===== src/rtl/uart_pkg.sv =====
// Shared types and constants for the UART receiver.
package uart_pkg;

  localparam int unsigned OVERSAMPLE = 16;
  localparam int unsigned TICK_W     = 4;
  localparam int unsigned IDX_W      = 4;

  // ST_BREAK holds after a framing error until the line returns high.
  typedef enum logic [2:0] {
    ST_IDLE   = 3'd0,
    ST_START  = 3'd1,
    ST_DATA   = 3'd2,
    ST_PARITY = 3'd3,
    ST_STOP   = 3'd4,
    ST_BREAK  = 3'd5
  } rx_state_e;

  typedef enum logic [1:0] {
    PAR_NONE   = 2'd0,
    PAR_EVEN   = 2'd1,
    PAR_ODD    = 2'd2,
    PAR_NONE_3 = 2'd3
  } parity_mode_e;

endpackage


===== src/rtl/uart_baud_tick.sv =====
// Oversample enable generator: one-cycle tick every CLK_HZ/(BAUD*16) clocks.
module uart_baud_tick
  import uart_pkg::*;
#(
  parameter int unsigned CLK_HZ = 50000000,
  parameter int unsigned BAUD   = 9600
) (
  input  logic clk_i,
  input  logic rst_n_i,
  output logic tick_o
);

  localparam int unsigned DIV_RAW = CLK_HZ / (BAUD * OVERSAMPLE);
  localparam int unsigned DIV     = (DIV_RAW < 1) ? 1 : DIV_RAW;
  localparam int unsigned CNT_W   = (DIV > 1) ? $clog2(DIV) : 1;

  logic [CNT_W-1:0] cnt_q, cnt_d;
  logic             tick_q, tick_d;

  // Divider counter wraps at DIV-1 and flags the wrap as the tick.
  always_comb begin
    cnt_d  = cnt_q + CNT_W'(1);
    tick_d = 1'b0;
    if (cnt_q == CNT_W'(DIV - 1)) begin
      cnt_d  = '0;
      tick_d = 1'b1;
    end
  end

  // Divider state register.
  always_ff @(posedge clk_i or negedge rst_n_i) begin
    if (!rst_n_i) begin
      cnt_q  <= '0;
      tick_q <= 1'b0;
    end else begin
      cnt_q  <= cnt_d;
      tick_q <= tick_d;
    end
  end

  assign tick_o = tick_q;

endmodule


===== src/rtl/uart_rx_gen.sv =====
// 16x oversampling UART receiver with valid/ready output and overrun flag.
// Optional parity checking is built when UART_RX_PARITY_EN is defined.
module uart_rx_gen
  import uart_pkg::*;
#(
  parameter int unsigned CLK_HZ    = 50000000,
  parameter int unsigned BAUD      = 9600,
  parameter int unsigned DATA_BITS = 8,
  parameter int unsigned STOP_BITS = 1
) (
  input  logic                 CLK50MHz,
  input  logic                 RESET,
  input  logic                 RX,
  input  logic [1:0]           PARITY_MODE,
  output logic [DATA_BITS-1:0] DATA,
  output logic                 DATA_VALID,
  input  logic                 DATA_READY,
  output logic                 FRAME_ERR,
  output logic                 PARITY_ERR,
  output logic                 OVERRUN,
  output logic                 BUSY
);

  logic                 baud_tick;
  logic [1:0]           sync_q;
  logic                 rx_s;
  rx_state_e            state_q, state_d;
  logic [TICK_W-1:0]    tick_cnt_q, tick_cnt_d;
  logic [IDX_W-1:0]     bit_idx_q, bit_idx_d;
  logic [DATA_BITS-1:0] shreg_q, shreg_d;
  logic                 ferr_acc_q, ferr_acc_d;
  logic                 perr_acc_q, perr_acc_d;
  logic [DATA_BITS-1:0] data_q, data_d;
  logic                 valid_q, valid_d;
  logic                 ferr_q, ferr_d;
  logic                 perr_q, perr_d;
  logic                 ovr_q, ovr_d;
  logic                 busy_q, busy_d;
  logic                 mid_c, done_c, hs_c, par_on_c;

  uart_baud_tick #(
    .CLK_HZ (CLK_HZ),
    .BAUD   (BAUD)
  ) u_baud_tick (
    .clk_i   (CLK50MHz),
    .rst_n_i (RESET),
    .tick_o  (baud_tick)
  );

  assign rx_s = sync_q[1];

`ifdef UART_RX_PARITY_EN
  assign par_on_c = (PARITY_MODE == PAR_EVEN) || (PARITY_MODE == PAR_ODD);
`else
  logic unused_parity_mode;
  assign unused_parity_mode = ^PARITY_MODE;
  assign par_on_c = 1'b0;
`endif

  // Frame FSM, then output/handshake register next-state.
  always_comb begin
    state_d    = state_q;
    tick_cnt_d = tick_cnt_q;
    bit_idx_d  = bit_idx_q;
    shreg_d    = shreg_q;
    ferr_acc_d = ferr_acc_q;
    perr_acc_d = perr_acc_q;
    done_c     = 1'b0;
    mid_c      = baud_tick && (tick_cnt_q == TICK_W'(OVERSAMPLE - 1));

    case (state_q)
      ST_IDLE: begin
        if (baud_tick && !rx_s) begin
          state_d    = ST_START;
          tick_cnt_d = '0;
        end
      end
      ST_START: begin
        if (baud_tick) begin
          if (tick_cnt_q == TICK_W'(OVERSAMPLE / 2 - 1)) begin
            tick_cnt_d = '0;
            if (!rx_s) begin
              state_d    = ST_DATA;
              bit_idx_d  = '0;
              ferr_acc_d = 1'b0;
              perr_acc_d = 1'b0;
            end else begin
              state_d = ST_IDLE;
            end
          end else begin
            tick_cnt_d = tick_cnt_q + TICK_W'(1);
          end
        end
      end
      ST_DATA: begin
        if (baud_tick) tick_cnt_d = tick_cnt_q + TICK_W'(1);
        if (mid_c) begin
          shreg_d   = {rx_s, shreg_q[DATA_BITS-1:1]};
          bit_idx_d = bit_idx_q + IDX_W'(1);
          if (bit_idx_q == IDX_W'(DATA_BITS - 1)) begin
            bit_idx_d = '0;
            state_d   = par_on_c ? ST_PARITY : ST_STOP;
          end
        end
      end
`ifdef UART_RX_PARITY_EN
      ST_PARITY: begin
        if (baud_tick) tick_cnt_d = tick_cnt_q + TICK_W'(1);
        if (mid_c) begin
          // Even: parity bit equals XOR of data; odd: its inverse.
          perr_acc_d = rx_s ^ (^shreg_q) ^ (PARITY_MODE == PAR_ODD);
          state_d    = ST_STOP;
        end
      end
`endif
      ST_STOP: begin
        if (baud_tick) tick_cnt_d = tick_cnt_q + TICK_W'(1);
        if (mid_c) begin
          ferr_acc_d = ferr_acc_q | ~rx_s;
          bit_idx_d  = bit_idx_q + IDX_W'(1);
          if (bit_idx_q == IDX_W'(STOP_BITS - 1)) begin
            done_c    = 1'b1;
            bit_idx_d = '0;
            state_d   = ferr_acc_d ? ST_BREAK : ST_IDLE;
          end
        end
      end
      ST_BREAK: begin
        if (rx_s) state_d = ST_IDLE;
      end
      default: state_d = ST_IDLE;
    endcase

    data_d  = data_q;
    valid_d = valid_q;
    ferr_d  = ferr_q;
    perr_d  = perr_q;
    ovr_d   = ovr_q;
    hs_c    = valid_q && DATA_READY;

    if (hs_c) begin
      valid_d = 1'b0;
      ovr_d   = 1'b0;
    end
    if (done_c) begin
      if (!valid_q || hs_c) begin
        data_d  = shreg_q;
        valid_d = 1'b1;
        ferr_d  = ferr_acc_d;
`ifdef UART_RX_PARITY_EN
        perr_d  = perr_acc_q;
`else
        perr_d  = 1'b0;
`endif
      end else begin
        ovr_d = 1'b1;
      end
    end
    busy_d = (state_d != ST_IDLE);
  end

  // All state, synchronizer and output registers.
  always_ff @(posedge CLK50MHz or negedge RESET) begin
    if (!RESET) begin
      sync_q     <= 2'b11;
      state_q    <= ST_IDLE;
      tick_cnt_q <= '0;
      bit_idx_q  <= '0;
      shreg_q    <= '0;
      ferr_acc_q <= 1'b0;
      perr_acc_q <= 1'b0;
      data_q     <= '0;
      valid_q    <= 1'b0;
      ferr_q     <= 1'b0;
      perr_q     <= 1'b0;
      ovr_q      <= 1'b0;
      busy_q     <= 1'b0;
    end else begin
      sync_q     <= {sync_q[0], RX};
      state_q    <= state_d;
      tick_cnt_q <= tick_cnt_d;
      bit_idx_q  <= bit_idx_d;
      shreg_q    <= shreg_d;
      ferr_acc_q <= ferr_acc_d;
      perr_acc_q <= perr_acc_d;
      data_q     <= data_d;
      valid_q    <= valid_d;
      ferr_q     <= ferr_d;
      perr_q     <= perr_d;
      ovr_q      <= ovr_d;
      busy_q     <= busy_d;
    end
  end

  assign DATA       = data_q;
  assign DATA_VALID = valid_q;
  assign FRAME_ERR  = ferr_q;
  assign PARITY_ERR = perr_q;
  assign OVERRUN    = ovr_q;
  assign BUSY       = busy_q;

endmodule


===== config.mk =====
export PLATFORM = asap7
export DESIGN_NAME = uart_rx_gen
export DESIGN_NICKNAME = d
export VERILOG_FILES = /design/src/rtl/uart_pkg.sv /design/src/rtl/uart_baud_tick.sv /design/src/rtl/uart_rx_gen.sv
export SDC_FILE = /design/constraint.sdc
export NUM_CORES = 1
export LEC_CHECK = 0
export ABC_CLOCK_PERIOD_IN_PS = 320
export BUFFER_PORTS_ARGS = -buffer_cell BUFx2_ASAP7_75t_R
export CAP_MARGIN = 20
export CORE_MARGIN = 1.2
export CORE_UTILIZATION = 31
export CORNER = TC
export CTS_CLUSTER_SIZE = 8
export DETAILED_ROUTE_END_ITERATION = 16
export PLACE_DENSITY = 0.59
export SYNTH_ARGS = -nofsm -noshare
export SYNTH_HDL_FRONTEND = slang
export SYNTH_SLANG_ARGS = --single-unit

===== constraint.sdc =====
# times in ps, capacitances in fF
create_clock -name CLK50MHz -period 320 [get_ports CLK50MHz]
set_input_delay 32 -clock CLK50MHz [delete_from_list [all_inputs] [get_ports CLK50MHz]]
set_output_delay 32 -clock CLK50MHz [all_outputs]
set_load 0.5 [all_outputs]

Word level (Yosys, flattened, before mapping). Cells that the tools add are included.

Mux-type cells: 40. Add/subtract/negate cells: 3. Reduce and logical (&&, ||, !) cells: 16. Bitwise logic cells: 2. Eq/ne operators: 15.

Operators with widths (number): $mux 4 (11); $mux 3 (9); $pmux 4 s3 (2); $pmux 3 s5 (1); $mux 1 (14); $ne 2x2->1 const B (5); $add 9x1->9 const B (1); $eq 9x9->1 const B (1); $mux 9 (1); $reduce_bool 3->1 (3); $add 4x1->4 const B (2); $eq 4x3->1 const B (2); $eq 3x3->1 const B (2); $reduce_and 6->1 (1); $eq 4x4->1 const B (1); $logic_not 4->1 (1); $ne 2x1->1 const B (2); $reduce_and 2->1 (2); $reduce_and 4->1 (1); $eq 3x1->1 const B (1); $eq 3x2->1 const B (1); $logic_and 1x1->1 (3); $logic_not 3->1 (1); $logic_not 1->1 (2); other kinds (6) (6).

Output and inout bits: 13. Bits in registers: 44. Input bits: 6. Word-level logic and storage cells: 89.

Depth between registers and ports, before layout. Gate-level depths: netlist of run 1.

Word-level depth: 7. Gate-level depth with buffers: 7. Mapped depth without buffers: 4.

Hierarchy. From an unflattened synthesis of run 1, not the netlist that was laid out.

Cells, all modules: 226. Area total of the unflattened synthesis: 32.659 µm².

Modules (own cells, without submodules): uart_rx_gen (instances 1, cells an instance 180, area an instance 25.602 µm², sequential area each 12.889 µm²); uart_baud_tick (instances 1, cells an instance 46, area an instance 7.057 µm², sequential area each 3.791 µm²).

Least setup slack after synthesis of run 1. No wires, ideal clock.

Path kind: reg-to-reg. Start point: register tick_cnt_q[1]. End point: register shreg_q[5]. Required time: 301.2 ps. Library setup time: 18.8 ps. Path buffers: 3. Data arrival time: 249.9 ps. Stages on the path, launching flop included: 8. Clock period less this slack: 268.7 ps. Slack: 51.3 ps. Cells stage by stage: DFFASRHQNx1 -> BUFx6f -> OR5x1 -> OR3x1 -> BUFx6f -> BUFx6f -> NAND2x1 -> OA21x2.

Word-level cells in the longest chain between the ends: 3.

RTL lines: from (decl) (RTL line uart_rx_gen.sv:28) `logic [TICK_W-1:0] tick_cnt_q, tick_cnt_d;`; from (signal assigned) (RTL line uart_rx_gen.sv:181) `tick_cnt_q <= tick_cnt_d;`; $eq 4x4->1 (RTL line uart_rx_gen.sv:69) `mid_c = baud_tick && (tick_cnt_q == TICK_W'(OVERSAMPLE - 1));`; $logic_and 1x1->1 (RTL line uart_rx_gen.sv:69); $reduce_and 2->1 (no source line); to (signal assigned) (RTL line uart_rx_gen.sv:183) `shreg_q <= shreg_d;`; to (decl) (RTL line uart_rx_gen.sv:30) `logic [DATA_BITS-1:0] shreg_q, shreg_d;`.

No other way between the ends. A chain may end at the register's enable or synchronous reset.

Worst setup path after layout of run 1.
Start point: register state_q[1]. End point: register ferr_q (netlist: FRAME_ERR).

Word-level cells in the longest chain between the ends: 3. Elaborated cells between the ends (all ways): 5. Those cells by class: 2 x eq/ne; 2 x mux; 1 x reduce/logical.

RTL lines: from (decl) (RTL line uart_rx_gen.sv:27) `rx_state_e state_q, state_d;`; from (signal assigned) (RTL line uart_rx_gen.sv:180) `state_q <= state_d;`; $eq 3x3->1 (RTL line uart_rx_gen.sv:71) `case (state_q)`; $mux 1 (RTL line uart_rx_gen.sv:71); $reduce_and 2->1 (no source line); to (signal assigned) (RTL line uart_rx_gen.sv:188) `ferr_q <= ferr_d;`; to (decl) (RTL line uart_rx_gen.sv:35) `logic ferr_q, ferr_d;`.

Parallel ways exist; a longest one is shown, timed or not.

==> summary.md, run 1 <==
| Metric | Value |
|---|---|
| Sequential cell area fraction in the yosys report | 0.493 |
| IO buf count | 15 |
| Post_cts resized | 0 |
| Largest family of logic cells by synthesized area | simple AND/OR/NAND/NOR gates |
| Postcts setup bufs | 0 |
| Largest net degree at the start of global routing | 33 |
| Max VDD drop | 0.00221 V |
| GRT M4 Usage | 0.0125 |
| M2 Usage GRT | 0.102 |
| Clock Latency Late Sink | between 50 and 60 ps |
| Async SR Flop Fraction | 1.00 |
| XOR/XNOR Fraction of Synth Area | 0.0332 |
| FMAX | 3.41 GHz |
| # setup viols final | 0 |
| Top cell type's share of synthesized area | 0.493 |
| Req. time, crit path | 362 ps |
| DRT antenna net count | 0 |
| CTS Buf Count | 5 |
| Starting Density | 0.318 |
| Gp weighted congestion | 0.538 |
| Cell count after synthesis | 222 |
| Nets@finish | 293 |
| Skew final | 6.30 ps |
| DP Wirelength | around 380 microns |
| I/O pin count | 19 |
| Pre-CTS setup slack | 34.8 ps |
| Total GRT Usage | 0.0408 |
| Synth Flop Type | DFFASRHQNx1 |
| Cell area after synthesis | 33.8 sq um |
| P_leak | 29.5 nW |
| Max-cap violation count | 0 |
| Total number of vias | 2134 |
| Area Overhead vs Synth | 16.6% |
| Fin util | 0.371 |
| First-pass GRT wire length | 898 microns |
| Post-synthesis simple-gate area fraction | 0.210 |
| Setup TNS | 0 ps |
| DIE WIDTH | 12.8 microns |
| Rows | 38 |
| WL final | 529 microns |
| Fin. Hold Viols | 0 |
| CP max FO | 13 |
| RSZ-0062 raised after global routing | no |
| Unique cell type count in the Yosys netlist | 36 |
| Status | complete, no violations |
| Grt peak-use layer | M2 |
| Average cell area after synthesis | ~0.15 sq um |
| Power density cells | 4860 mW/mm^2 |
| Filler cell count | between 500 and 600 |
| Min cycle time layout | 293 ps |
| Final worst setup slack | 26.7 ps |
| Rel. slew slack | 0.524 |
| Final period util | 0.917 |
| Tightest Hold Check Type | in -> async |
| CP max-delay cell | DFFASRHQNx1 |
| CTS tree | done |
| GRT overflow | 0 |
| Sinks on Clock Net | 44 |
| Complex-gate fraction of the synthesized area | 0.180 |
| Worst path arrival time | between 300 and 400 ps |
| Vias in the first global route | around 2000 |
| Largest cells by area after synthesis | DFFASRHQNx1 (49%), INVx1 (4.7%), NAND2x1 (4.1%) |
| # hold bufs at CTS | 5 |
| Die ar. | about 160 sq um |
| Crit start category | flip-flop |
| Ratio of cells with drive above 1 in the final layout | 0.267 |
| Yosys reg bits | 44 |
| Final-report max-slew violation count | 0 |
| M3 usage | 0.0765 |
| Total power draw | 192 uW |
| Post-DR vias/cell | roughly 6 |
| DRT Pass-1 Iters | 4 |
| Reg2Reg Depth | 3 |
| Drt wl/cell | 1.45 microns |
| Root Driver | BUFx2 |
| Cell taking the most area after synthesis | DFFASRHQNx1 |
| Crit end category | flip-flop |
| Clock slew at reported path FFs | 46 ps |
| Longest Clk Path Bufs | 2 |
| Count leader, synth | DFFASRHQNx1 |
| Yosys warning count | 1 |
| Worst Tran Pin Value | about 150 ps |
| ANT cells | 0 |
| CP Cell Sequence | AND3x1 -> NAND3x1 -> OA21x2 |
| DRT iter0 DRCs | 57 |
| Most frequent cells after synthesis | DFFASRHQNx1 (44), INVx1 (36), NAND2x1 (16), AND4x1 (13), OA21x2 (13) |
| Post-synthesis adder-cell area fraction | 0 |
| WS Path Type | reg -> reg |
| Core area | 106 sq um |
| Die H | 12.8 microns |
| DRC | 0 |
| CP peak stage delay | 108 ps |
| H-tree levels | 2 |
-- logic make-up after synthesis --
group | count (synthesis)
simple gates | 72
compound gates | 49
xor+xnor | 7
flops | 44
other cells | 2
buf+inv | 48
-- flip-flops by register name, indices dropped and copies added, names as in the netlist, 2 cells and up --
| signal | count |
|---|---|
| sync_q | 2 |
| DATA | 8 |
| tick_cnt_q | 4 |
| bit_idx_q | 4 |
| shreg_q | 8 |
| state_q | 3 |
| u_baud_tick.cnt_q | 9 |
-- path summary, 6_finish.rpt --
| check | start | to | slack (ps) |
|---|---|---|---|
| min reg2reg | sync_q[0]$_DFF_PN1_ | sync_q[1]$_DFF_PN1_ | 45 |
| max reg2reg | state_q[1]$_DFF_PN0_ | FRAME_ERR$_DFFE_PN0P_ | 27 |
| min | RESET | DATA[4]$_DFFE_PN0P_ | 6 |
| max in group asynchronous | RESET | tick_cnt_q[2]$_DFFE_PN0P_ | 220 |
| min in group CLK50MHz | DATA_READY | DATA_VALID$_DFF_PN0_ | 12 |
| max | state_q[1]$_DFF_PN0_ | FRAME_ERR$_DFFE_PN0P_ | 27 |
-- layer usage --
layer	up-vias	wire, microns
M1	839	-
M2	1230	241
M3	57	250
M4	8	31
M5	0	6
M6	0	0
M7	-	0
-- stage by stage --
stage | cell area (sq um) | instances | hold WS, ps
floorplan | 35.7 | 265 | 5.33
global placement | 38.4 | 351 | 37.6
detailed placement | 38.4 | 351 | 37.5
CTS | 39.4 | 364 | 7.25
global route | 39.4 | 364 | 6.23
finish | 39.4 | 364 | 6.11
-- where the power goes --
| part | switching, mW | total [mW] | internal (mW) |
|---|---|---|---|
| Clock | 0.0585 | 0.0798 | 0.0212 |
| Combinational | 0.00813 | 0.0100 | 0.00188 |
| Sequential | 0.000377 | 0.102 | 0.101 |
| Total | 0.0671 | 0.192 | 0.125 |
-- worst max-delay path: cells and delay by family, from the launching register on --
family	cells	cell delay, ps
AO/OA/AOI/OAI	1	37
AND/OR/NAND/NOR	2	129
flip-flops	1	108
-- cells in the final DEF (no fill, tap or decap), drive strengths merged --
cell	synthesis	routed
AND2	5	5
AND3	6	6
AND4	13	13
AO21	4	4
AO22	2	2
AO221	1	1
AO31	2	2
AO32	2	2
AOI21	9	9
AOI211	1	1
AOI22	1	1
AOI221	1	1
BUF	12	32
DFFASRHQN	44	44
INV	36	39
NAND2	16	16
NAND3	4	4
NOR2	4	4
NOR3	1	1
OA21	13	13
OA211	4	4
OA22	1	1
OA31	1	1
OAI21	5	5
OAI22	2	2
OR2	7	7
OR3	7	7
OR4	3	3
OR5	6	6
TIEHI	1	44
TIELO	1	1
XNOR2	2	2
XOR2	5	5
-- area by class of cell --
cell class | instances | area [sq um] | share of cell area
repair buffers | 27 | 2.07 | 0.0525
clock buffers | 5 | 0.365 | 0.00924
tie cells | 45 | 1.97 | 0.0499
well taps | 76 | 2.22 | 0.0562
inverters | 36 | 1.57 | 0.0399
clock inverters | 3 | 0.277 | 0.00702
flip-flops and latches | 44 | 16.7 | 0.423
multi-input cells | 128 | 14.3 | 0.362
Note: power is estimated with default switching activity, not from simulation.
==> inputs of run 2 (changes only) <==
Settings changed: SETUP_SLACK_MARGIN from default to 30.0.
==> run 2 against run 1 <==
  * Clock skew about the same
  * Sequential power is essentially flat
  * Via count is 1.1% higher
  * Final cell count is 0.55% higher
  * Combinational power hardly changed
  * Power down 0.14%
  * Sequential share of layout area fell by 0.33 points
  * Worst setup slack better by 11 ps
  * Flip-flop and latch count stayed put
  * Non-clock buffer count increased by 2
  * Register-to-register slack improved by 11 ps
  * Core utilization rose by 0.29 points
  * Critical endpoint is now BUSY$_DFF_PN0_
  * Largest power group unchanged
==> summary.md, run 2 (synthesis results as in run 1) <==
| Metric | Value |
|---|---|
| Core area | between 100 and 150 sq um |
| Rel. slew slack | 0.528 |
| Final worst hold slack | 5.61 ps |
| Critical R2R Launch | state_q[0]$_DFF_PN0_ |
| Fin. Hold Viols | 0 |
| Total power draw | 191 uW |
| Rows | 38 |
| ANT cells | 0 |
| Filler cell count | 532 |
| Max-cap violation count | 0 |
| CP top delay family | flip-flops |
| Total placed cells including tap cells | 351 |
| Top reg by flops | u_baud_tick.cnt_q |
| # setup viols final | 0 |
| H-tree levels | 2 |
| Gp weighted congestion | 0.538 |
| CP Cell Sequence | INVx1 -> OA211x2 -> OA31x2 -> OR5x1 |
| Reg2Reg Depth | 4 |
| M3 routed WL | 249 microns |
| Multi-input gate area | 14.4 sq um |
| GRT overflow | 0 |
| I/O pin count | 19 |
| RSZ-0062 raised after global routing | no |
| DIE WIDTH | 12.8 microns |
| DP Wirelength | 384 microns |
| CP peak stage delay | 102 ps |
| Die ar. | approximately 160 sq um |
| DRT iter0 DRCs | 42 |
| Routed wl M4 | 34 microns |
| CTS tree | done |
| Drt wl/cell | 1.45 microns |
| WS Path Type | reg -> reg |
| P_leak | between 20 and 30 nW |
| FMAX | 3.54 GHz |
| IO buf count | 15 |
| CTS Buf Count | 5 |
| Root Driver | BUFx2 |
| DRT Pass-1 Iters | 3 |
| Sinks on Clock Net | 44 |
| Sequential Area | 16.7 sq um |
| Max reg flops | 9 |
| Skew final | 6.29 ps |
| Req. time, crit path | 373 ps |
| Tightest Hold Check Type | in -> async |
| Critical path capture point | BUSY$_DFF_PN0_ |
| Power density cells | 4810 mW/mm^2 |
| Worst Setup SP | state_q[0]$_DFF_PN0_ |
| Longest Clk Path Bufs | 2 |
| DRT antenna net count | 0 |
| Ratio of cells with drive above 1 in the final layout | 0.276 |
| CP max-delay cell | DFFASRHQNx1 |
| M2 WL | 238 microns |
| Worst path arrival time | 336 ps |
| Status | complete, no violations |
| Clock Latency Late Sink | 58 ps |
| M2 Usage GRT | 0.103 |
| Vias in the first global route | about 2000 |
| Post-DR vias/cell | approximately 5.9 |
| Nets@finish | 295 |
| CP Depth | 4 |
| Starting Density | 0.318 |
| Crit start category | flip-flop |
| Die H | 12.8 microns |
| Clock slew at reported path FFs | 46 ps |
| Worst Path Buf+Inv | 1 |
| Total GRT Usage | 0.0410 |
| Setup TNS | 0 ps |
| Worst Tran Pin Value | 151 ps |
| Area Overhead vs Synth | 17.6% |
| Max VDD drop | between 0.002 and 0.0025 V |
| Final worst setup slack | 37.4 ps |
| Pre-CTS setup slack | 34.8 ps |
| Largest net degree at the start of global routing | 33 |
| Layout Cells excl Fill | 366 |
| WL final | 529 microns |
| DRC | 0 |
| M3 usage | 0.0767 |
| GRT M4 Usage | 0.0125 |
| Reg2Reg Setup Slack | 37 ps |
| Min cycle time layout | 283 ps |
| First-pass GRT wire length | approximately 900 microns |
| CP max FO | 11 |
| Final period util | 0.883 |
| Most frequent cells in the layout | DFFASRHQNx1 (44), TIEHIx1 (44), INVx1 (36) |
| FF-to-FF End | BUSY$_DFF_PN0_ |
| Final-report max-slew violation count | 0 |
| Total number of vias | between 2000 and 2500 |
| Grt peak-use layer | M2 |
| Crit end category | flip-flop |
-- run 2: changes by cell type in the layout (fill, tap and decap cells not counted) --
cell	change
NAND3x1	-1
NAND3x2	+1
BUFx3	+2
-- run 2: layer usage --
metal,up-vias,share of wire
M1,842,-
M2,1241,0.45
M3,67,0.47
M4,7,0.064
M5,0,0.011
M6,0,0
M7,-,0
-- run 2: cell type report --
type                       count  area share
tie                           45      0.0495
sequential                    44       0.420
clock inverter                 3     0.00697
timing repair buffer          29      0.0565
clock buffer                   5     0.00917
inverter                      36      0.0396
tap                           76      0.0558
multi-input combinational    128       0.363
-- run 2: timing repair --
item / CTS / global route
hold endpoints to repair: 32 / 0
gates resized for setup: 1 / 0
setup buffers: 0 / 2
pin swaps: 0 / 0
hold buffers: 5 / 0
setup endpoints to repair: 1 / 3
-- run 2: power breakdown --
group	leakage (nW)	switching (mW)	internal (mW)	total (mW)
logic	22.3	0.00810	0.00188	0.0100
clock network	0.674	0.0583	0.0212	0.0795
registers	7.01	0.000384	0.101	0.102
-- run 2: metrics by stage --
step | instance area (sq um) | utilization
3_5_place_dp | 38.4 | 0.361
3_3_place_gp | 38.4 | 0.361
5_1_grt | 39.7 | 0.374
2_1_floorplan | 35.7 | -
6_report | 39.7 | 0.374
4_1_cts | 39.6 | 0.372
-- run 2: worst min-delay path by stage --
| stage | endpoint | slack [ps] | depth (start not counted) |
|---|---|---|---|
| global route | DATA[4]$_DFFE_PN0P_ | 6 | 2 |
| detailed placement | sync_q[0]$_DFF_PN1_ | 37 | 1 |
| finish | DATA[4]$_DFFE_PN0P_ | 6 | 2 |
| CTS | DATA[4]$_DFFE_PN0P_ | 7 | 2 |
| floorplan | sync_q[0]$_DFF_PN1_ | 5 | 0 |
| global placement | sync_q[0]$_DFF_PN1_ | 38 | 1 |
==> inputs of run 3 (changes only) <==
Settings changed: BUFFER_PORTS_ARGS -buffer_cell BUFx2_ASAP7_75t_R to default, CELL_PAD_IN_SITES_DETAIL_PLACEMENT from default to 0, CELL_PAD_IN_SITES_GLOBAL_PLACEMENT from default to 1, CORE_MARGIN 1.2 to 0.75, DONT_BUFFER_PORTS from default to 1, PLACE_DENSITY 0.59 to 0.64.
==> run 3 against run 2 <==
  * Hold slack worse by 0.084 ps
  * Register-to-register slack improved by 8 ps
  * Worst setup slack improved by 7.9 ps
  * Design area shrank 2.8%
  * Clock power down 9.7%
==> summary.md, run 3 (synthesis results as in run 1) <==
| Metric | Value |
|---|---|
| Crit end category | flip-flop |
| RSZ-0062 raised after global routing | no |
| CP peak stage delay | 81 ps |
| WL final | 538 microns |
| Clock Latency Late Sink | 55 ps |
| Clock slew at reported path FFs | 41 ps |
| ANT cells | 0 |
| Post-Layout Inst Area | 38.6 sq um |
| Post-DR vias/cell | 5.83 |
| Worst path arrival time | around 320 ps |
| First-pass GRT wire length | 910 microns |
| Cell mode on critical path | AND4x1 |
| CTS tree | done |
| Layout Cells excl Fill | 353 |
| Largest net degree at the start of global routing | 45 |
| Critical R2R Launch | bit_idx_q[0]$_DFFE_PN0P_ |
| Req. time, crit path | 361 ps |
| Starting Density | 0.316 |
| Area Overhead vs Synth | 14.2% |
| Final worst setup slack | 45.4 ps |
| Rel. slew slack | 0.376 |
| GRT overflow | 0 |
| FF-to-FF End | OVERRUN$_DFF_PN0_ |
| DRC | 0 |
| Final period util | 0.858 |
| CP max FO | 11 |
| DIE WIDTH | 11.9 microns |
| Max-cap violation count | 0 |
| Setup TNS | 0 ps |
| Crit start category | flip-flop |
| WS Path Type | reg -> reg |
| Top reg by flops | u_baud_tick.cnt_q |
| Skew final | ~5.5 ps |
| Drt wl/cell | 1.52 microns |
| DRT antenna net count | 0 |
| Min cycle time layout | 275 ps |
| Die H | approximately 12 microns |
| CP max-delay cell | DFFASRHQNx1 |
| Post_cts resized | 0 |
| # setup viols final | 0 |
| M2 WL | 234 microns |
| Die ar. | 143 sq um |
| Pre-CTS setup slack | 43.0 ps |
| Total number of vias | roughly 2000 |
| M3 routed WL | 253 microns |
| H-tree levels | 2 |
| Reg2Reg Depth | 5 |
| Longest Clk Path Bufs | 2 |
| DP Wirelength | 377 microns |
| IO buf count | 0 |
| Reg2Reg Setup Slack | 45 ps |
| Tightest Hold Check Type | in -> async |
| DRT iter0 DRCs | 86 |
| DRT Pass-1 Iters | 3 |
| Vias in the first global route | 1963 |
| Power density cells | 4740 mW/mm^2 |
| Rows | 38 |
| Worst Tran Pin Value | roughly 200 ps |
| Final worst hold slack | 5.52 ps |
| Root Driver | BUFx2 |
| Ratio of cells with drive above 1 in the final layout | 0.238 |
| Final-report max-slew violation count | 0 |
| Fin util | 0.361 |
| P_leak | roughly 28 nW |
| Placed cell area | 37.5 sq um |
| I/O pin count | 19 |
| Status | complete, no violations |
| Core area | 107 sq um |
| Nets@finish | between 200 and 300 |
| Sinks on Clock Net | 44 |
| CTS Buf Count | 5 |
| Total power draw | 183 uW |
| Max reg flops | 9 |
| Routed wl M4 | 34 microns |
| Most frequent cells in the layout | DFFASRHQNx1 (44), TIEHIx1 (44), INVx1 (36) |
| FMAX | approximately 3.6 GHz |
| CP Cell Sequence | AND4x1 -> AND4x1 -> BUFx3 -> AND3x1 -> OA22x2 |
| Fin. Hold Viols | 0 |
| Total GRT Usage | 0.0504 |
| Max VDD drop | approximately 0.0015 V |
| Gp weighted congestion | 0.526 |
| Total placed cells including tap cells | 338 |
[run 3: changes by cell type in the layout (fill, tap and decap cells not counted)]
cell,delta
INVx4,-1
INVx6,-1
NAND3x2,-1
BUFx3,+1
BUFx2,-13
INVx3,+1
NAND3x1,+1
[run 3: power by group]
part           leakage, nW  total (mW)  switching, mW  internal [mW]
Clock                0.495      0.0718         0.0530         0.0187
Sequential            7.01       0.102       0.000377          0.102
Combinational         20.8     0.00943        0.00793        0.00148
Total                 28.3       0.183         0.0613          0.122
[run 3: critical path: cells and delay by family (launching register included)]
kind            cells  cell delay [ps]
compound gates      1               22
flops               1               81
simple gates        3              123
buf+inv             1               33
[run 3: routing by layer]
| layer | up-vias | track usage | part of all wire |
|---|---|---|---|
| M4 | 10 | 0.0130 | 0.063 |
| M1 | 818 | - | - |
| M6 | 0 | 0 | 0 |
| M5 | 0 | 0.0164 | 0.028 |
| M7 | - | 0 | 0 |
| M3 | 63 | 0.0947 | 0.47 |
| M2 | 1166 | 0.124 | 0.43 |
[run 3: timing repair]
item | in CTS | in global routing
hold endpoints to repair | 47 | 1
hold buffers | 6 | 1
setup buffers | 0 | 1
setup endpoints to repair | 0 | 3
[run 3: how the worst max path moves through the flow]
stage / startpoint / endpoint / slack, ps / cells after the start
finish: bit_idx_q[0]$_DFFE_PN0P_ / OVERRUN$_DFF_PN0_ / 45 / 5
global route: state_q[2]$_DFF_PN0_ / FRAME_ERR$_DFFE_PN0P_ / 37 / 4
CTS: tick_cnt_q[2]$_DFFE_PN0P_ / shreg_q[5]$_DFFE_PN0P_ / 36 / 5
detailed placement: tick_cnt_q[2]$_DFFE_PN0P_ / shreg_q[5]$_DFFE_PN0P_ / 43 / 5
global placement: tick_cnt_q[2]$_DFFE_PN0P_ / shreg_q[5]$_DFFE_PN0P_ / 45 / 5
floorplan: tick_cnt_q[1]$_DFFE_PN0P_ / shreg_q[5]$_DFFE_PN0P_ / 51 / 7
[run 3: cell type report]
type                    count  area [sq um]
clock buffers               5         0.365
tie cells                  45          1.97
multi-input cells         128          14.3
inverters                  36          1.57
fillers                   523          68.3
clock inverters             2         0.146
well taps                  76          2.22
repair buffers             17          1.39
flip-flops and latches     44          16.7
